$ cat src/rtl/delay_pkg.sv
// Shared definitions for the delay queue: width helpers and the entry layout.
// Widths depend on module parameters, so helpers are functions the modules call.
package delay_pkg;

    function automatic int count_width(input int depth);
        return $clog2(depth) + 1;
    endfunction

    // Enough bits to hold 0..latency, never narrower than one bit.
    function automatic int age_width(input int latency);
        return (latency < 1) ? 1 : $clog2(latency + 1);
    endfunction

    localparam int DEFAULT_WIDTH   = 8;
    localparam int DEFAULT_LATENCY = 1;
    localparam int AGE_W           = age_width(DEFAULT_LATENCY);

    // Entry layout for the default configuration; the top builds its own
    // parameterised equivalent from the same helpers.
    typedef struct packed {
        logic [DEFAULT_WIDTH-1:0] data;
        logic [AGE_W-1:0]         age;
    } entry_t;

endpackage

$ cat src/rtl/delay_age_cnt.sv
// One saturating age counter: loads 1 when its slot is written, then counts up
// every cycle until it reaches LATENCY.
module delay_age_cnt
    import delay_pkg::*;
#(
    parameter int LATENCY = 1,
    localparam int AW = age_width(LATENCY)
) (
    input  logic          clk,
    input  logic          reset,
    input  logic          clear,
    input  logic          load,
    output logic [AW-1:0] age
);

    localparam logic [AW-1:0] SAT    = AW'(LATENCY);
    localparam logic [AW-1:0] LOAD_V = (LATENCY == 0) ? '0 : AW'(1);

    always_ff @(posedge clk) begin
        if (reset || clear)
            age <= '0;
        else if (load)
            age <= LOAD_V;
        else if (age < SAT)
            age <= age + AW'(1);
    end

endmodule

$ cat src/rtl/delay_queue.sv
// FIFO whose entries become visible only after they have aged LATENCY cycles;
// with LATENCY = 0 an empty queue passes input straight through.
module delay_queue
    import delay_pkg::*;
#(
    parameter int WIDTH   = 8,
    parameter int DEPTH   = 4,
    parameter int LATENCY = 1
) (
    input  logic                   clk,
    input  logic                   reset,
    input  logic                   flush,
    input  logic                   in_valid,
    input  logic [WIDTH-1:0]       in_data,
    output logic                   in_ready,
    output logic                   out_valid,
    output logic [WIDTH-1:0]       out_data,
    input  logic                   out_ready,
    output logic [$clog2(DEPTH):0] count
);

    localparam int CNT_W = count_width(DEPTH);
    localparam int PTR_W = $clog2(DEPTH);
    localparam int AW    = age_width(LATENCY);

    localparam logic [CNT_W-1:0] DEPTH_C = CNT_W'(DEPTH);
    localparam logic [AW-1:0]    LAT_C   = AW'(LATENCY);

    typedef struct packed {
        logic [WIDTH-1:0] data;
        logic [AW-1:0]    age;
    } q_entry_t;

    logic [WIDTH-1:0] mem  [DEPTH];
    logic [AW-1:0]    ages [DEPTH];
    logic [PTR_W-1:0] wr_ptr, rd_ptr;
    q_entry_t         head;
    logic             empty, head_ok, fall_through;
    logic             push, pop, wr_en, rd_en;

    assign head  = '{data: mem[rd_ptr], age: ages[rd_ptr]};
    assign empty = (count == '0);

    generate
        if (LATENCY == 0) begin : g_lat0
            assign head_ok      = !empty;
            assign fall_through = empty && in_valid;
        end else begin : g_latn
            assign head_ok      = !empty && (head.age >= LAT_C);
            assign fall_through = 1'b0;
        end
    endgenerate

    always_comb begin
        in_ready  = (count < DEPTH_C) && !flush;
        out_valid = !flush && (head_ok || fall_through);
        out_data  = '0;
        if (out_valid)
            out_data = fall_through ? in_data : head.data;
    end

    assign push  = in_valid && in_ready;
    assign pop   = out_valid && out_ready;
    // A fall-through consumed in the same cycle never occupies a slot.
    assign wr_en = push && !(fall_through && out_ready);
    assign rd_en = pop && !empty;

    always_ff @(posedge clk) begin
        if (reset || flush) begin
            wr_ptr <= '0;
            rd_ptr <= '0;
            count  <= '0;
        end else begin
            if (wr_en) wr_ptr <= wr_ptr + PTR_W'(1);
            if (rd_en) rd_ptr <= rd_ptr + PTR_W'(1);
            case ({wr_en, rd_en})
                2'b10:   count <= count + CNT_W'(1);
                2'b01:   count <= count - CNT_W'(1);
                default: count <= count;
            endcase
        end
    end

    // NOTE: the data array has no reset; stale contents are masked by count,
    // which keeps it a plain RAM without a clear path.
    always_ff @(posedge clk) begin
        if (wr_en)
            mem[wr_ptr] <= in_data;
    end

    generate
        for (genvar i = 0; i < DEPTH; i++) begin : g_age
            delay_age_cnt #(.LATENCY(LATENCY)) u_age (
                .clk   (clk),
                .reset (reset),
                .clear (flush),
                .load  (wr_en && (wr_ptr == PTR_W'(i))),
                .age   (ages[i])
            );
        end
    endgenerate

endmodule

$ cat config.mk
export PLATFORM = ihp-sg13g2
export DESIGN_NAME = delay_queue
export DESIGN_NICKNAME = d
export VERILOG_FILES = /design/src/rtl/delay_pkg.sv /design/src/rtl/delay_age_cnt.sv /design/src/rtl/delay_queue.sv
export SDC_FILE = /design/constraint.sdc
export NUM_CORES = 1
export LEC_CHECK = 0
export ABC_AREA = 1
export BUFFER_PORTS_ARGS = -buffer_cell sg13g2_buf_4
export CORE_ASPECT_RATIO = 1.75
export CORE_MARGIN = 24
export CORE_UTILIZATION = 33
export DETAILED_ROUTE_END_ITERATION = 7
export HOLD_SLACK_MARGIN = 0.02
export PLACE_DENSITY = 0.54
export SETUP_SLACK_MARGIN = 0.2
export SLEW_MARGIN = 30
export SYNTH_ARGS = -nofsm -noshare
export SYNTH_HDL_FRONTEND = slang
export SYNTH_SLANG_ARGS = --single-unit
$ cat constraint.sdc
create_clock -name clk -period 1.4 [get_ports clk]
set_clock_uncertainty 0.15 [all_clocks]
set_input_delay 0.35 -clock clk [delete_from_list [all_inputs] [get_ports clk]]
set_output_delay 0.35 -clock clk [all_outputs]
set_load 0.05 [all_outputs]
$ cat ihp-sg13g2_excerpts/config.mk
# Excerpt of ihp-sg13g2/config.mk
# A value set with ?= is a default, which the design's own settings replace.
export DONT_USE_CELLS += \
sg13g2_lgcp_1 \
sg13g2_sighold \
sg13g2_slgcp_1 \
sg13g2_dfrbp_2
export IO_PLACER_V ?= Metal2
export IO_PLACER_H ?= Metal3
export MIN_ROUTING_LAYER    ?= Metal2
export MAX_ROUTING_LAYER    ?= Metal5
$ cat ihp-sg13g2_excerpts/tech.lef
# Excerpt of ihp-sg13g2/lef/sg13g2_tech.lef
LAYER Metal1
  TYPE ROUTING ;
  DIRECTION HORIZONTAL ;
  PITCH 0.42 ;
  WIDTH 0.16 ;
END Metal1
LAYER Metal2
  TYPE ROUTING ;
  DIRECTION VERTICAL ;
  PITCH 0.48 ;
  WIDTH 0.20 ;
END Metal2
LAYER Metal3
  TYPE ROUTING ;
  DIRECTION HORIZONTAL ;
  PITCH 0.42 ;
  WIDTH 0.20 ;
END Metal3
LAYER Metal4
  TYPE ROUTING ;
  DIRECTION VERTICAL ;
  PITCH 0.48 ;
  WIDTH 0.20 ;
END Metal4
LAYER Metal5
  TYPE ROUTING ;
  DIRECTION HORIZONTAL ;
  PITCH 0.42 ;
  WIDTH 0.20 ;
END Metal5
# Excerpt of ihp-sg13g2/lef/sg13g2_stdcell.lef
SITE CoreSite
  CLASS CORE ;
  SIZE 0.48 BY 3.78 ;
END CoreSite
$ cat ihp-sg13g2_excerpts/setRC.tcl
# Excerpt of ihp-sg13g2/setRC.tcl
# kohm/um and pF/um, for estimates until the routed wires are extracted.
set_layer_rc -layer Metal2 -resistance 2.53519E-03 -capacitance 1.69121E-04
set_layer_rc -layer Metal3 -resistance 1.54329E-03 -capacitance 1.82832E-04
set_layer_rc -layer Metal4 -resistance 6.31424E-04 -capacitance 1.66454E-04
set_layer_rc -layer Metal5 -resistance 6.84051E-04 -capacitance 8.57431E-05
set_wire_rc -signal -resistance 2.07259E-03 -capacitance 1.73072E-04
set_wire_rc -clock -resistance 2.48603E-03 -capacitance 1.44812E-04
$ cat ihp-sg13g2_excerpts/cells.lib
/* Parts of the Liberty data used for synthesis and timing (excerpt, values as in the source).
   Cells: for some kinds of gate, the type with the most instances after synthesis of the first run.
   It also covers part of the worst setup path after synthesis of the first run. Delay tables are
   given for some arcs of that path. Of an arc's conditions, only those that set its delay on the
   path are kept. Other cells, attributes and tables are omitted. */
/* ihp-sg13g2/lib/sg13g2_stdcell_typ_1p20V_25C.lib */
library (sg13g2_stdcell_typ_1p20V_25C) {
  delay_model : table_lookup;
  capacitive_load_unit (1,pf);
  leakage_power_unit : "1pW";
  time_unit : "1ns";
  voltage_unit : "1V";
  nom_temperature : 25;
  nom_voltage : 1.2;
  operating_conditions (sg13g2_stdcell_typ_1p20V_25C) {
    process : 1;
    temperature : 25;
    voltage : 1.2;
  }
  lu_table_template (TIMING_DELAY_7x7ds1) {
    variable_1 : input_net_transition;
    variable_2 : total_output_net_capacitance;
  }
  cell (sg13g2_a21oi_1) {
    area : 9.072;
    pin (Y) {
      direction : "output";
      function : "!((A1*A2)+B1)";
      max_capacitance : 0.3;
      timing () {
        related_pin : "B1";
        timing_sense : negative_unate;
        timing_type : combinational;
        when : "(A1 * !A2)";
        cell_rise (TIMING_DELAY_7x7ds1) {
          index_1 ("0.0186, 0.0966, 0.174, 0.3294, 0.6408, 1.263, 2.5074");
          index_2 ("0.001, 0.0234, 0.039, 0.0648, 0.108, 0.18, 0.3");
          values ( \
            "0.0442518, 0.177882, 0.26846, 0.41776, 0.667508, 1.08338, 1.7764", \
            "0.0714742, 0.213119, 0.303945, 0.453705, 0.703854, 1.11994, 1.81422", \
            "0.0880628, 0.246723, 0.338496, 0.488213, 0.738568, 1.15557, 1.84807", \
            "0.110441, 0.306734, 0.407092, 0.56081, 0.811394, 1.22783, 1.92065", \
            "0.141166, 0.397947, 0.520893, 0.695059, 0.958079, 1.3774, 2.0701", \
            "0.181362, 0.523613, 0.681658, 0.900786, 1.2082, 1.66193, 2.36418", \
            "0.233712, 0.687653, 0.901985, 1.1898, 1.58521, 2.13159, 2.91669" \
          );
        }
      }
    }
    pin (A1) {
      direction : "input";
      capacitance : 0.00301392;
      rise_capacitance : 0.00298592;
      fall_capacitance : 0.00304192;
    }
    pin (A2) {
      direction : "input";
      capacitance : 0.00304949;
      rise_capacitance : 0.00309582;
      fall_capacitance : 0.00300316;
    }
    pin (B1) {
      direction : "input";
      capacitance : 0.00287829;
      rise_capacitance : 0.0029488;
      fall_capacitance : 0.00280779;
    }
  }
  cell (sg13g2_dfrbpq_1) {
    area : 48.9888;
    cell_leakage_power : 510.516;
    pin (Q) {
      direction : "output";
      function : "IQ";
      max_capacitance : 0.3;
    }
    pin (CLK) {
      direction : "input";
      capacitance : 0.00276968;
      rise_capacitance : 0.00296935;
      fall_capacitance : 0.00253673;
    }
    pin (D) {
      direction : "input";
      capacitance : 0.00141962;
      rise_capacitance : 0.00140953;
      fall_capacitance : 0.00142972;
    }
    pin (RESET_B) {
      direction : "input";
      capacitance : 0.00508666;
      rise_capacitance : 0.00509659;
      fall_capacitance : 0.00507838;
    }
    ff (IQ,IQN) {
      clear : "RESET_B'";
      clocked_on : "CLK";
      next_state : "D";
    }
  }
  cell (sg13g2_inv_1) {
    area : 5.4432;
    cell_leakage_power : 63.0032;
    pin (Y) {
      direction : "output";
      function : "!(A)";
      max_capacitance : 0.3;
    }
    pin (A) {
      direction : "input";
      capacitance : 0.00286745;
      rise_capacitance : 0.0029192;
      fall_capacitance : 0.00281571;
    }
  }
  cell (sg13g2_nand2_1) {
    area : 7.2576;
    cell_leakage_power : 81.2456;
    pin (Y) {
      direction : "output";
      function : "!(A*B)";
      max_capacitance : 0.3;
    }
    pin (A) {
      direction : "input";
      capacitance : 0.00288593;
      rise_capacitance : 0.00292764;
      fall_capacitance : 0.00284422;
    }
    pin (B) {
      direction : "input";
      capacitance : 0.00297812;
      rise_capacitance : 0.00309603;
      fall_capacitance : 0.0028602;
    }
  }
  cell (sg13g2_nor2_2) {
    area : 10.8864;
    pin (Y) {
      direction : "output";
      function : "!(A+B)";
      max_capacitance : 0.3;
      timing () {
        related_pin : "B";
        timing_sense : negative_unate;
        timing_type : combinational;
        cell_rise (TIMING_DELAY_7x7ds1) {
          index_1 ("0.0186, 0.0966, 0.174, 0.3294, 0.6408, 1.263, 2.5074");
          index_2 ("0.001, 0.0234, 0.039, 0.0648, 0.108, 0.18, 0.3");
          values ( \
            "0.0310609, 0.0993172, 0.144975, 0.219761, 0.344584, 0.552478, 0.899323", \
            "0.0515849, 0.133242, 0.179925, 0.255235, 0.380412, 0.588677, 0.935714", \
            "0.062146, 0.161613, 0.212425, 0.289809, 0.415365, 0.623506, 0.970105", \
            "0.0767924, 0.204997, 0.266687, 0.354271, 0.486423, 0.696637, 1.04305", \
            "0.0960221, 0.26652, 0.346924, 0.456857, 0.612191, 0.839146, 1.19266", \
            "0.121341, 0.34647, 0.454533, 0.599503, 0.797765, 1.07213, 1.46405", \
            "0.153764, 0.45101, 0.594452, 0.790402, 1.05603, 1.41106, 1.90204" \
          );
        }
      }
    }
    pin (A) {
      direction : "input";
      capacitance : 0.00580332;
      rise_capacitance : 0.0057576;
      fall_capacitance : 0.00584904;
    }
    pin (B) {
      direction : "input";
      capacitance : 0.00560432;
      rise_capacitance : 0.00575112;
      fall_capacitance : 0.00545751;
    }
  }
  cell (sg13g2_o21ai_1) {
    area : 9.072;
    cell_leakage_power : 126.64;
    pin (Y) {
      direction : "output";
      function : "!((A1+A2)*B1)";
      max_capacitance : 0.3;
    }
    pin (A1) {
      direction : "input";
      capacitance : 0.00337155;
      rise_capacitance : 0.00346418;
      fall_capacitance : 0.00327892;
    }
    pin (A2) {
      direction : "input";
      capacitance : 0.0033406;
      rise_capacitance : 0.00352754;
      fall_capacitance : 0.00315366;
    }
    pin (B1) {
      direction : "input";
      capacitance : 0.00320963;
      rise_capacitance : 0.00329962;
      fall_capacitance : 0.00311964;
    }
  }
}
Yosys cells after proc, flatten, opt, wreduce, memory -nomap -nowiden
Memories as Yosys holds them, arrays and structs flattened. A register that Yosys moved wholly into a read port is not among the register bits.
Cells that the tools add are included.
{"block": "word_totals", "ff_bits": 11, "ramBits": 32, "inputBits": 13, "output_inout_bits": 13, "mem_count": 1}
{"name": "mem", "depth": 4, "width": 8, "rd": 1, "rd_clocked_by_memory_dff": 1, "wr": 1, "line_no": "delay_queue.sv:34", "text": "logic [WIDTH-1:0] mem [DEPTH];"}
{"block": "classes", "n_addsub": 8, "n_lt_le_gt_ge": 7, "n_eq_ne": 5, "n_mux": 17, "bitwise_logic": 1, "n_reduce_logical": 20}
{"cell": "$mux W1", "n": 12}
{"cell": "$logic_and A1 B1 Y1", "n": 10}
{"cell": "$reduce_bool A2 Y1", "n": 5}
{"cell": "$mux W8", "n": 1}
{"cell": "$eq A2 B2 Y1 const B", "n": 3}
{"cell": "$pmux W3 S2", "n": 1}
{"cell": "$add A1 B1 Y1 const B", "n": 4}
{"cell": "$add A2 B1 Y2 const B", "n": 2}
{"cell": "$eq A2 B1 Y1 const B", "n": 2}
{"cell": "$lt A1 B1 Y1 const B", "n": 4}
{"cell": "$mux W2", "n": 2}
{"cell": "$add A3 B1 Y3 const B", "n": 1}
{"cell": "$ge A3 B3 Y1 const B", "n": 1}
{"cell": "$logic_not A3 Y1", "n": 1}
{"cell": "$lt A3 B3 Y1 const B", "n": 1}
{"cell": "$not A2 Y3", "n": 1}
{"cell": "$sub A3 B1 Y3 const B", "n": 1}
{"cell": "$bmux W1 S2", "n": 1}
{"cell": "$logic_not A1 Y1", "n": 2}
{"cell": "$logic_not A2 Y1", "n": 1}
{"cell": "$ge A1 B1 Y1 const B", "n": 1}
{"cell": "$logic_or A1 B1 Y1", "n": 1}

Logic depth before layout (Yosys ltp)
Gate-level depths: netlist of the first run.
{"block": "depth", "depth_word": 11, "mapped_depth": 10, "mapped_depth_nobuf": 10}

Cells and area by module
Synthesis of the first run repeated with hierarchy kept, for this count alone.
{"block": "hier_totals", "cells_unflattened": 258, "area_unflattened_um2": 4086.0}
{"module": "delay_queue", "instances": 1, "cells_each": 246, "area_each_um2": 3817.5, "seq_area_each_um2": 2008.5}
{"module": "delay_age_cnt", "instances": 4, "cells_each": 3, "area_each_um2": 67.1, "seq_area_each_um2": 49.0}

Worst setup path after synthesis of the first run
OpenSTA, ideal clock, no wires.
{"block": "synth_timing", "path_type": "flip-flop to output port", "from": "reg count[1]", "to": "out out_data[0]", "t_arrival_ns": 1.580, "required_time_ns": 0.900, "slack_ns": -0.680, "path_stages_with_launch": 9, "path_buffers": 0, "cell_sequence": "dfrbpq_1 -> nor2_2 -> nand2b_1 -> nand2_1 -> nor2_2 -> inv_1 -> nor2_1 -> inv_1 -> a21oi_1"}
{"block": "synth_via", "elab_chain_len": 5}
{"item": "start: declaration", "line_no": "delay_queue.sv:19", "text": "output logic [$clog2(DEPTH):0] count"}
{"item": "start signal: assignment", "line_no": "delay_queue.sv:77", "text": "2'b10: count <= count + CNT_W'(1);"}
{"item": "start signal: assignment", "line_no": "delay_queue.sv:78", "text": "2'b01: count <= count - CNT_W'(1);"}
{"item": "start signal: assignment", "line_no": "delay_queue.sv:79", "text": "default: count <= count;"}
{"item": "$logic_not A3 Y1", "line_no": "delay_queue.sv:42", "text": "assign empty = (count == '0);"}
{"item": "$logic_not A1 Y1", "line_no": "delay_queue.sv:49", "text": "assign head_ok = !empty && (head.age >= LAT_C);"}
{"item": "$logic_and A1 B1 Y1", "line_no": "delay_queue.sv:49"}
{"item": "$logic_and A1 B1 Y1", "line_no": "delay_queue.sv:56", "text": "out_valid = !flush && (head_ok || fall_through);"}
{"item": "named net out_valid", "line_no": "delay_queue.sv:16", "text": "output logic out_valid,"}
{"item": "$mux W8", "line_no": "delay_queue.sv:58", "text": "if (out_valid)"}
{"item": "end: declaration", "line_no": "delay_queue.sv:17", "text": "output logic [WIDTH-1:0] out_data,"}
The timed path passes the listed nets, and every way through them passes these cells.

Worst setup path in the final report of the first run
{"block": "layout_timing", "from": "reg rd_ptr[0]", "to": "out out_data[3]"}
{"block": "layout_via", "elab_chain_len": 8}
{"item": "start: declaration", "line_no": "delay_queue.sv:36", "text": "logic [PTR_W-1:0] wr_ptr, rd_ptr;"}
{"item": "start signal: assignment", "line_no": "delay_queue.sv:75", "text": "if (rd_en) rd_ptr <= rd_ptr + PTR_W'(1);"}
{"item": "$not A2 Y3 (implied by the code)", "line_no": "delay_queue.sv:41", "text": "assign head = '{data: mem[rd_ptr], age: ages[rd_ptr]};"}
{"item": "$bmux W1 S2", "line_no": "delay_queue.sv:41"}
{"item": "$mux W1 (implied by the code) (2 in a row)", "line_no": "delay_queue.sv:41"}
{"item": "$ge A1 B1 Y1", "line_no": "delay_queue.sv:49"}
{"item": "$logic_and A1 B1 Y1", "line_no": "delay_queue.sv:49"}
{"item": "$logic_and A1 B1 Y1", "line_no": "delay_queue.sv:56"}
{"item": "$mux W8", "line_no": "delay_queue.sv:58"}
Every way passes these cells. The select of a mux whose other input is x is not followed.

Cells and area after synthesis of the first run, for the excerpt's cell types
{"cell": "nand2_1", "n": 46, "area_um2": 333.8}
{"cell": "dfrbpq_1", "n": 45, "area_um2": 2204.5}
{"cell": "o21ai_1", "n": 40, "area_um2": 362.9}
{"cell": "inv_1", "n": 30, "area_um2": 163.3}
{"cell": "a21oi_1", "n": 19, "area_um2": 172.4}
{"cell": "nor2_2", "n": 5, "area_um2": 54.4}
{"cell": "types not in the excerpt (13)", "n": 69, "area_um2": 622.3}
{"cell": "all cells", "n": 254, "area_um2": 3913.7}

Slew, load and delay along the worst setup path after synthesis of the first run
OpenSTA, ideal clock, no wires.
{"block": "synth_launch", "path_type": "flip-flop to output port", "launch_clk_at_ns": 0.0000}
{"cell": "dfrbpq_1", "arc": "CLK->Q", "edges": "rise->rise", "input_transition_ns": 0.0000, "output_load_pF": 0.0618, "cell_delay_ns": 0.3193}
{"cell": "nor2_2", "arc": "A->Y", "edges": "rise->fall", "input_transition_ns": 0.2570, "output_load_pF": 0.0088, "cell_delay_ns": 0.0972}
{"cell": "nand2b_1", "arc": "B->Y", "edges": "fall->rise", "input_transition_ns": 0.0663, "output_load_pF": 0.0029, "cell_delay_ns": 0.0486}
{"cell": "nand2_1", "arc": "A->Y", "edges": "rise->fall", "input_transition_ns": 0.0362, "output_load_pF": 0.0055, "cell_delay_ns": 0.0548}
{"cell": "nor2_2", "arc": "B->Y", "edges": "fall->rise", "input_transition_ns": 0.0461, "output_load_pF": 0.0087, "cell_delay_ns": 0.0635}
{"cell": "inv_1", "arc": "A->Y", "edges": "rise->fall", "input_transition_ns": 0.0583, "output_load_pF": 0.0028, "cell_delay_ns": 0.0353}
{"cell": "nor2_1", "arc": "B->Y", "edges": "fall->rise", "input_transition_ns": 0.0232, "output_load_pF": 0.0529, "cell_delay_ns": 0.3400}
{"cell": "inv_1", "arc": "A->Y", "edges": "rise->fall", "input_transition_ns": 0.4442, "output_load_pF": 0.0225, "cell_delay_ns": 0.2239}
{"cell": "a21oi_1", "arc": "B1->Y", "edges": "fall->rise", "input_transition_ns": 0.1635, "output_load_pF": 0.0500, "cell_delay_ns": 0.3977}
{"block": "synth_path_end", "t_arrival_ns": 1.5803, "required_time_ns": 0.9000, "slack_ns": -0.6803}

==> key figures, run 1 <==
Drt
  • Routed Wire Length: between 7000 and 8000 um
  • Total via count in the routed design: 1843
  • Number of DRC violations after detailed-routing iteration 0: 84
  • Routed length per instance: around 20 um
  • Number of detailed-route iterations in the first pass: 4
  • DR DRC count: 0
  • Remaining antenna violation count after routing: 0
  • Via/cell ratio: 4.94

Floorplan
  • Count of inserted tapcells: 0
  • Height of the die: just under 200 um
  • Number of placement rows: 37
  • CORE AREA: ~11000 um^2
  • Die X: between 100 and 150 um
  • Starting Density: between 30% and 40%
  • Area of the die: between 20000 and 30000 um^2
  • I/O pin count: 26

Synthesis
  • Leading area contributor after synthesis: dfrbpq_1
  • XOR/XNOR share of the synthesized area: 0%
  • Post-synth design cell area: a little under 4000 um^2
  • Synth cell types: 19
  • Multiplexer fraction of the synthesized cell area: 0%
  • Portion of synthesized cell area occupied by the leading cell type: a little under three fifths
  • Synthesized-area fraction occupied by and/or/nand/nor cells: 22.7%
  • Ys flop type: dfrbpq_1
  • Post-synthesis sequential area ratio: approximately 56%
  • Number of cells produced by synthesis: between 200 and 300
  • Average instance area after synthesis: approximately 15 um^2
  • Combinational family with the most area after synthesis: simple AND/OR/NAND/NOR gates
  • Complex-gate fraction of the synthesized area: between 10% and 20%
  • Leading cell types by total area after synthesis: dfrbpq_1, o21ai_1, nand2_1
  • Synth Register Bits: between 40 and 50
  • Number of warning messages in the yosys log: 1

Global routing
  • Most Used Layer, Global Route: Metal2
  • Overflow left after global routing: 0
  • GR Layer Usage Metal2: between 10% and 20%
  • Overall routing resource usage: under 10%
  • Initial antenna violation count: 0
  • Routing usage on Metal3: under 10%
  • Wire length of the first global-routing pass: between 10000 and 15000 um
  • Vias in the first global route: 1938
  • Metal4 Resource Use GR: 0%
  • Pin count of the biggest net entering global routing: 9

Layout
  • Fraction of final layout cells with drive strength greater than 1: roughly 27%
  • Final instance area: roughly 5600 um^2
  • Multi-input combinational cell area: 1550 um^2
  • Net count of the finished layout: between 300 and 400
  • Antenna diodes: 0
  • Number of non-filler instances in the completed layout: 373
  • Flip-flop and latch area: between 2000 and 2500 um^2
  • Count of fill cells added during filler insertion: a little under 700
  • Layout-stage area growth over the synthesis result: 43.9%

STA
  • Max transition margin: 92.4%
  • Setup slack after layout: -0.110 ns
  • Max-slew violations: 0
  • Number of failing hold endpoints at the final stage: 0
  • Setup repair after global routing missed its margin: yes
  • Pins over their fanout limit: 0
  • Slew @ Worst Pin: 0.191 ns
  • Final critical delay including setup and external delays: 1.51 ns
  • Fmax: 662 MHz
  • # setup viols final: 9
  • Worst hold margin: about 0.14 ns
  • Post-route clock period utilization: 108%

Setup path
  • Number of cells on the worst reg-to-reg path: 10
  • Reg2reg start: rd_ptr[0]
  • Origin of the worst setup path: rd_ptr[0]
  • Arrival @ worst endpoint: approximately 1.0 ns
  • Capturing point of the worst reg2reg path: count[1]
  • Critical path capture point type: primary output
  • Worst Setup Path Type: reg -> out
  • Critical Path End: out_data[3]
  • Required time reported for the critical path endpoint: ~0.9 ns
  • Worst reg2reg setup slack: 0.21 ns
  • Critical Path Source Type: flop
  • Top fanout value on the critical path: 8

Place
  • Dpl cell area: between 4000 and 5000 um^2
  • Post-Place Cells: 343
  • Total of buffers placed on input and output ports: 25
  • Half-perimeter wire length of the detailed placement result: between 5000 and 6000 um
  • GPL Wtd Cong: 0.535
  • Worst-case setup slack after placement: -0.0891 ns

Pwr
  • Part of the total power dissipated in sequential elements: a little under two thirds
  • Share of total power in combinational logic: 7.5%
  • Peak ir drop on the vdd network: 6.75 mV
  • Cell area power density: 530 nW/um^2
  • Internal power: ~2.5 mW
  • Switch share: between 15 and 20%
  • Switching power of the nets: 0.485 mW
  • Part of the power in the clock network: between 20 and 30%
  • Pleak: 401 nW

Clock tree
  • CTS clock-pin slew for the worst setup and hold paths: 0.03 ns
  • Total number of clock tree sinks: 45
  • Number of clock buffers inserted by TritonCTS: 9
  • CTS tree: done
  • Latest clock arrival within the worst-skew pair: 0.17 ns
  • H-tree depth: 3
  • Maximum number of buffers from clock root to sink: 2
  • Clock root buffer: buf_8

Job
  • Maximum Capacitance Violations: 0

Run status
  • Outcome: complete, but fails checks
  • Violated checks: negative setup slack

Hold path
  • Path type of the worst min-delay path: reg -> reg
-- sequential cells by signal (all words and copies together) (netlist names), named ones only --
register         flops
g_age.u_age.age      4
rd_ptr               2
count                3
wr_ptr               2
mem                 32
-- power groups by stage --
stage / sequential (mW) / combinational, mW / clock [mW]
finish: 1.90 / 0.225 / 0.857
floorplan: 1.91 / 0.137 / 0
CTS: 1.90 / 0.210 / 0.887
global placement: 1.92 / 0.195 / 0
global route: 1.91 / 0.250 / 0.932
detailed placement: 1.92 / 0.195 / 0
-- Yosys cell counts, drive strengths merged (6+ instances only) --
cell / number
nor2: 18
nor3: 6
buf: 10
nand2: 49
dfrbpq: 45
inv: 31
o21ai: 40
nand3: 14
a21oi: 19
nand2b: 18
-- routing by layer --
| metal | up-vias | routed length [um] |
|---|---|---|
| Metal1 | 1045 | - |
| Metal2 | 788 | 4480 |
| Metal3 | 10 | 2850 |
| Metal4 | 0 | 59 |
| Metal5 | - | 0 |
-- final cells by class --
class / instances / area share [%]
clock inverter: 3 / 0.290
timing repair buffer: 69 / 19.1
clock buffer: 13 / 4.29
tie: 45 / 5.80
sequential: 45 / 39.3
inverter: 31 / 3.61
multi-input combinational: 167 / 27.6
-- worst max-delay path: stages (launching register included) --
cell and delay (ns):
dfrbpq_2 0.22, inv_8 0.03, nand2_2 0.03, nor2b_2 0.08, nor2_2 0.06, inv_2 0.03
nor2_2 0.09, inv_4 0.08, a21oi_2 0.09, buf_8 0.11
-- metrics by stage --
stage / setup TNS (ns) / total power, mW / util, %
after floorplan: -1.34 / 2.05 / -
after global placement: -0.706 / 2.11 / 42.8
after detailed placement: -0.889 / 2.11 / 42.8
after CTS: -1.16 / 3.00 / 46.9
after global routing: -1.69 / 3.09 / 49.0
final: -0.891 / 2.98 / 49.0
-- cells by family after synthesis --
logic type,after synthesis
buffers and inverters,41
DFF,45
AOI/OAI and AO/OA,59
and+or+nand+nor,108
other,1
-- worst min path at each step --
| stage | start | to | slack, ns | cells past startpoint |
|---|---|---|---|---|
| floorplan | mem[0][5] | mem[0][5] | 0.11 | 2 |
| global placement | mem[1][0] | mem[1][0] | 0.13 | 2 |
| detailed placement | mem[1][6] | mem[1][6] | 0.13 | 2 |
| CTS | mem[1][6] | mem[1][6] | 0.14 | 2 |
| global route | reset | g_age[0].u_age.age | 0.14 | 2 |
| finish | mem[2][4] | mem[2][4] | 0.14 | 2 |
-- timing repair --
action | 4_1_cts | 5_1_grt
pin swaps | 7 | 10
hold buffers | 0 | 0
setup buffers | 5 | 9
hold endpoints to repair | 0 | 0
resized for setup | 28 | 21
endpoints found under the setup margin | 34 | 31
-- cells in the final DEF, fill, tap and decap left out --
cell type  netlist  routed
a21oi_1         19      10
a21oi_2          0       9
and2_1           1       1
buf_1            3      28
buf_16           0       4
buf_2            5       5
buf_4            2      19
buf_8            0      26
dfrbpq_1        45      41
dfrbpq_2         0       4
inv_1           30      29
inv_2            0       2
inv_4            0       1
inv_8            1       2
nand2_1         46      31
nand2_2          3      18
nand2b_1        18      18
nand3_1         14      14
nand4_1          1       1
nor2_1          13       9
nor2_2           5       9
nor2b_2          0       1
nor3_1           6       5
nor3_2           0       1
o21ai_1         40      40
tiehi            1      45
Power figures use the tool's default switching activity.
==> run 2, diff against run 1 <==
--- a/config.mk
+++ b/config.mk
@@ -7,12 +7,14 @@
 export LEC_CHECK = 0
 export ABC_AREA = 1
 export BUFFER_PORTS_ARGS = -buffer_cell sg13g2_buf_4
+export CELL_PAD_IN_SITES_DETAIL_PLACEMENT = 1
+export CELL_PAD_IN_SITES_GLOBAL_PLACEMENT = 2
 export CORE_ASPECT_RATIO = 1.75
 export CORE_MARGIN = 24
 export CORE_UTILIZATION = 33
 export DETAILED_ROUTE_END_ITERATION = 7
 export HOLD_SLACK_MARGIN = 0.02
-export PLACE_DENSITY = 0.54
+export PLACE_DENSITY = 0.75
 export SETUP_SLACK_MARGIN = 0.2
 export SLEW_MARGIN = 30
 export SYNTH_ARGS = -nofsm -noshare
==> key figures, run 2 (synthesized netlist as in run 1, its figures left out) <==
Layout
  • Count of fill cells added during filler insertion: 811 (+18%)
  • Most frequent cells in the layout: tiehi, dfrbpq_1, o21ai_1, nand2_1, inv_1
  • Register with the highest flop count: mem
  • Final instance area: 5520 um^2 (-1.9%)
  • Max FFs per register: 32 (unchanged)
  • Most common cell after layout, fill and taps aside: tiehi
  • Number of non-filler instances in the completed layout: 375 (+0.54%)
  • Layout-stage area growth over the synthesis result: 41.1%
  • Net count of the finished layout: 383 (+0.52%)
  • Fraction of the core area covered by cells at the end of the flow: 48.1% (-0.95 points)
  • Largest registers: mem x32, g_age.u_age.age x4, count x3
  • Fraction of final layout cells with drive strength greater than 1: 26.4% (-0.68 points)
  • Antenna diodes: 0 (unchanged)

Place
  • Half-perimeter wire length of the detailed placement result: 6120 um (+9.8%)
  • Post-Place Cells: 345 (+0.58%)
  • Dpl cell area: 4910 um^2 (about the same)
  • GPL Wtd Cong: 0.533 (-0.36%)
  • Total of buffers placed on input and output ports: 25 (unchanged)

Floorplan
  • Area of the die: 25000 um^2 (unchanged)
  • Starting Density: 34.1% (unchanged)
  • Count of inserted tapcells: 0 (unchanged)
  • Die X: 130 um (unchanged)
  • Number of placement rows: 37 (unchanged)
  • I/O pin count: 26 (unchanged)
  • Height of the die: 192 um (unchanged)
  • CORE AREA: 11500 um^2 (unchanged)

STA
  • Final critical delay including setup and external delays: 1.52 ns (+0.0105 ns)
  • Total negative slack for setup checks: -0.977 ns (-0.0862 ns)
  • Number of failing hold endpoints at the final stage: 0 (unchanged)
  • Slew @ Worst Pin: 0.200 ns (+0.00898 ns)
  • Post-route clock period utilization: 109% (+0.75 points)
  • Pins over their fanout limit: 0 (unchanged)
  • Max-slew violations: 0 (unchanged)
  • Setup slack after layout: -0.121 ns (-0.0105 ns)
  • # setup viols final: 9 (unchanged)
  • Max transition margin: 92.0% (-0.36 points)
  • Fmax: 658 MHz (-0.69%)
  • Setup repair after global routing missed its margin: yes

Global routing
  • Vias in the first global route: 2005 (+3.5%)
  • Pin count of the biggest net entering global routing: 9 (unchanged)
  • Overall routing resource usage: 4.58% (+0.34 points)
  • Wire length of the first global-routing pass: 12500 um (+7.7%)
  • Overflow left after global routing: 0 (unchanged)
  • Initial antenna violation count: 0 (unchanged)

Setup path
  • Top fanout value on the critical path: 8 (unchanged)
  • Required time reported for the critical path endpoint: 0.90 ns (about the same)
  • Reg2reg start: rd_ptr[0]
  • Origin of the worst setup path: rd_ptr[0]
  • Critical Path Source Type: flop
  • Worst Setup Path Type: reg -> out
  • Critical path capture point type: primary output
  • Arrival @ worst endpoint: 1.02 ns (about the same)

Drt
  • Total via count in the routed design: 1804 (-2.1%)
  • Number of DRC violations after detailed-routing iteration 0: 69 (-18%)
  • DR DRC count: 0 (unchanged)
  • Via/cell ratio: 4.81 (-2.6%)
  • Routed Wire Length: 7920 um (+7.1%)
  • Remaining antenna violation count after routing: 0 (unchanged)
  • Number of detailed-route iterations in the first pass: 4 (unchanged)
  • Routed length per instance: 21.1 um (+6.6%)

Run status
  • Violated checks: negative setup slack
  • Outcome: complete, but fails checks

Pwr
  • Peak ir drop on the vdd network: 3.97 mV (-41%)
  • Cell area power density: 538 nW/um^2 (+1.6%)
  • Final Total Pwr: 2.97 mW (-0.41%)
  • Pleak: 373 nW (-7.0%)

Job
  • Maximum Capacitance Violations: 0 (unchanged)

Clock tree
  • H-tree depth: 3 (unchanged)
  • CTS tree: done
  • Latest clock arrival within the worst-skew pair: 0.18 ns (about the same)
  • Clock root buffer: buf_8
  • Number of clock buffers inserted by TritonCTS: 9 (unchanged)
  • Maximum number of buffers from clock root to sink: 2 (unchanged)
  • Total number of clock tree sinks: 45 (unchanged)
  • CTS clock-pin slew for the worst setup and hold paths: 0.03 ns (about the same)
  • Post-cts hold buffer count: 0 (unchanged)

Hold path
  • Start point of the worst min-delay path: mem[1][6]
  • Path type of the worst min-delay path: reg -> reg
run 2: power breakdown:
| group | internal [mW] | total (mW) | switching, mW |
|---|---|---|---|
| Sequential | 1.87 | 1.90 | 0.0295 |
| Clock | 0.511 | 0.854 | 0.343 |
| Combinational | 0.107 | 0.216 | 0.109 |
run 2: layout make-up:
cell class / count / area [um^2] / area share, %
sequential: 45 / 2210 / 40.1
tie: 45 / 327 / 5.92
multi-input combinational: 167 / 1530 / 27.8
clock inverter: 3 / 16.3 / 0.296
clock buffer: 13 / 241 / 4.37
inverter: 31 / 198 / 3.58
timing repair buffer: 71 / 994 / 18.0
run 2: metrics by stage:
step / hold slack (ns) / setup slack, ns
finish: 0.137 / -0.121
global route: 0.148 / -0.222
CTS: 0.139 / -0.149
detailed placement: 0.129 / -0.0896
global placement: 0.126 / -0.0696
floorplan: 0.115 / -0.167
run 2: repair_timing:
item,4_1_cts,5_1_grt
endpoints found under the setup margin,44,43
setup buffers,3,11
gates resized for setup,29,10
endpoints found under the hold margin,0,0
pin swaps,8,6
run 2: path summary, 6_finish.rpt:
check,endpoint,slack (ns),cells past startpoint
min,mem[1][6],0.14,2
max,out_data[6],-0.12,9
min reg2reg,mem[1][6],0.14,2
max reg2reg,count[2],0.15,12
run 2: layer usage:
| metal | vias to the layer above | wire length [um] | GRT usage [%] |
|---|---|---|---|
| Metal5 | - | 0 | 0 |
| Metal4 | 0 | 21 | 0 |
| Metal3 | 10 | 2830 | 5.92 |
| Metal2 | 747 | 5060 | 13.4 |
| Metal1 | 1047 | - | - |
run 2: worst max-delay path: stages, from the launching register on:
cell and delay (ns):
dfrbpq_2 0.22, inv_8 0.03, nand2_2 0.04, nor2b_2 0.08, nor2_2 0.06, inv_2 0.03, nor2_2 0.10, inv_4 0.08
a21oi_2 0.09, buf_8 0.11
==> run 3, diff against run 2 <==
--- a/config.mk
+++ b/config.mk
@@ -12,6 +12,7 @@
 export CORE_ASPECT_RATIO = 1.75
 export CORE_MARGIN = 24
 export CORE_UTILIZATION = 33
+export CTS_BUF_LIST = sg13g2_buf_4
 export DETAILED_ROUTE_END_ITERATION = 7
 export HOLD_SLACK_MARGIN = 0.02
 export PLACE_DENSITY = 0.75
==> key figures, run 3 (synthesized netlist as in run 1, its figures left out) <==
Place
  • Worst-case setup slack after placement: -0.0896 ns (unchanged)
  • Dpl cell area: 4910 um^2 (unchanged)
  • GPL Wtd Cong: 0.533 (unchanged)
  • Total of buffers placed on input and output ports: 25 (unchanged)
  • Post-Place Cells: 345 (unchanged)
  • Half-perimeter wire length of the detailed placement result: 6120 um (unchanged)

Setup path
  • Cell class contributing the biggest share of worst-path delay: simple AND/OR/NAND/NOR gates
  • Critical path's slowest cell: dfrbpq_2
  • Capturing point of the worst reg2reg path: rd_ptr[0]
  • Number of cells on the worst reg-to-reg path: 11 (-1)
  • Worst reg2reg setup slack: 0.14 ns (about the same)
  • Reg2reg start: rd_ptr[0]
  • Combined buffer and inverter count along the critical path: 4 (unchanged)
  • Cell depth of the worst setup path: 9 (unchanged)
  • Arrival @ worst endpoint: 1.08 ns (+0.06 ns)
  • Top fanout value on the critical path: 8 (unchanged)
  • Worst Setup Path Type: reg -> out
  • Peak per-stage delay on the critical path: 0.23 ns (about the same)
  • Critical-path cell list: inv_8, nand2_2, nor2b_2, nor2_2, inv_2, nor2_2, inv_4, a21oi_2, buf_8
  • Most Frequent Cell on Critical Path: nor2_2
  • Critical path capture point type: primary output
  • Critical Path Source Type: flop
  • Required time reported for the critical path endpoint: 0.90 ns (about the same)

Layout
  • Final instance area: 5430 um^2 (-1.6%)
  • Most common cell after layout, fill and taps aside: tiehi
  • Most frequent cells in the layout: tiehi, o21ai_1, dfrbpq_1, nand2_1, inv_1
  • Antenna diodes: 0 (unchanged)
  • Layout-stage area growth over the synthesis result: 38.8%
  • Net count of the finished layout: 384 (+0.26%)
  • Register with the highest flop count: mem
  • Number of non-filler instances in the completed layout: 376 (+0.27%)
  • Largest registers: mem x32, g_age.u_age.age x4, count x3
  • Fraction of final layout cells with drive strength greater than 1: 27.7% (+1.3 points)
  • Max FFs per register: 32 (unchanged)

Pwr
  • Cell area power density: 491 nW/um^2 (-8.8%)
  • Share of total power in combinational logic: 8.0% (+0.7 points)
  • Switching power of the nets: 0.445 mW (-7.6%)
  • Pleak: 374 nW (+0.16%)
  • Peak ir drop on the vdd network: 5.22 mV (+32%)
  • Switch share: 16.7% (+0.50 points)
  • Internal power: 2.22 mW (-11%)
  • Part of the total power dissipated in sequential elements: 71.1% (+7.1 points)
  • Final Total Pwr: 2.66 mW (-10%)
  • Part of the power in the clock network: 20.9% (-7.8 points)

STA
  • Pins over their fanout limit: 0 (unchanged)
  • Post-route clock period utilization: 113% (+3.9 points)
  • Setup repair after global routing missed its margin: yes
  • Max-slew violations: 0 (unchanged)
  • Slew @ Worst Pin: 0.204 ns (+0.00392 ns)
  • Max transition margin: 91.9% (-0.16 points)
  • Final critical delay including setup and external delays: 1.58 ns (+0.0547 ns)
  • Fmax: 635 MHz (-3.5%)
  • # setup viols final: 9 (unchanged)
  • Number of failing hold endpoints at the final stage: 0 (unchanged)
  • Setup slack after layout: -0.175 ns (-0.0547 ns)
  • Total negative slack for setup checks: -1.49 ns (-0.514 ns)

Clock tree
  • Post-cts hold buffer count: 0 (unchanged)
  • H-tree depth: 3 (unchanged)
  • Number of clock buffers inserted by TritonCTS: 9 (unchanged)
  • Latest clock arrival within the worst-skew pair: 0.24 ns (+0.06 ns)
  • Maximum number of buffers from clock root to sink: 2 (unchanged)
  • CTS tree: done
  • Clock root buffer: buf_4
  • CTS clock-pin slew for the worst setup and hold paths: 0.05 ns (+0.02 ns)
  • Total number of clock tree sinks: 45 (unchanged)

Floorplan
  • Count of inserted tapcells: 0 (unchanged)
  • Area of the die: 25000 um^2 (unchanged)
  • Height of the die: 192 um (unchanged)
  • Starting Density: 34.1% (unchanged)
  • CORE AREA: 11500 um^2 (unchanged)
  • Number of placement rows: 37 (unchanged)
  • I/O pin count: 26 (unchanged)
  • Die X: 130 um (unchanged)

Drt
  • Number of DRC violations after detailed-routing iteration 0: 68 (-1.4%)
  • Routed Wire Length: 7840 um (-0.92%)
  • Remaining antenna violation count after routing: 0 (unchanged)
  • DR DRC count: 0 (unchanged)
  • Total via count in the routed design: 1785 (-1.1%)
  • Number of detailed-route iterations in the first pass: 4 (unchanged)
  • Via/cell ratio: 4.75 (-1.3%)
  • Routed length per instance: 20.9 um (-1.2%)

Global routing
  • Initial antenna violation count: 0 (unchanged)
  • Pin count of the biggest net entering global routing: 9 (unchanged)
  • Vias in the first global route: 2014 (+0.45%)
  • Wire length of the first global-routing pass: 12500 um (about the same)
  • Overflow left after global routing: 0 (unchanged)
  • Overall routing resource usage: 4.56% (-0.024 points)

Hold path
  • Path type of the worst min-delay path: in -> reg
  • Hold path endpoint: g_age[2].u_age.age
  • Hold path depth: 2 (unchanged)
  • Start point of the worst min-delay path: reset

Run status
  • Outcome: complete, but fails checks
  • Violated checks: negative setup slack

Job
  • Maximum Capacitance Violations: 0 (unchanged)
-- run 3: worst max path at each step --
stage / startpoint / end / slack (ns)
floorplan: count[1] / out_data[0] / -0.17
global placement: flush / out_data[6] / -0.07
detailed placement: flush / out_data[0] / -0.09
CTS: rd_ptr[0] / out_data[0] / -0.22
global route: rd_ptr[0] / out_data[3] / -0.29
finish: rd_ptr[0] / out_data[3] / -0.18
-- run 3: metrics by stage --
step / hold slack (ns) / util, %
2_1_floorplan: 0.115 / -
3_3_place_gp: 0.126 / 42.8
3_5_place_dp: 0.129 / 42.8
4_1_cts: 0.0781 / 45.9
5_1_grt: 0.0644 / 47.3
6_report: 0.0899 / 47.3
-- run 3: timing repair --
item,CTS,global route
setup buffers,4,11
pin swaps,8,5
gates resized for setup,28,16
setup endpoints to repair,17,46
-- run 3: area by class of cell --
type	instances	area, um^2
multi-input cells	167	1550
inverters	31	200
flip-flops and latches	45	2210
clock buffers	9	131
fillers	820	6050
tie cells	45	327
repair buffers	72	971
clock inverters	7	38.1
-- run 3: power groups by stage --
| stage | clock network (mW) | registers, mW | logic [mW] |
|---|---|---|---|
| floorplan | 0 | 1.91 | 0.137 |
| global placement | 0 | 1.92 | 0.196 |
| detailed placement | 0 | 1.92 | 0.198 |
| CTS | 0.583 | 1.89 | 0.209 |
| global route | 0.631 | 1.90 | 0.239 |
| finish | 0.558 | 1.89 | 0.212 |
-- run 3: metal layers --
metal / global-route usage, % / wire (um) / share of wire, % / vias to the layer above
Metal3: 5.91 / 2790 / 36 / 4
Metal2: 13.3 / 5040 / 64 / 731
Metal4: 0 / 11 / 0.14 / 0
Metal1: - / - / - / 1050
Metal5: 0 / 0 / 0 / -
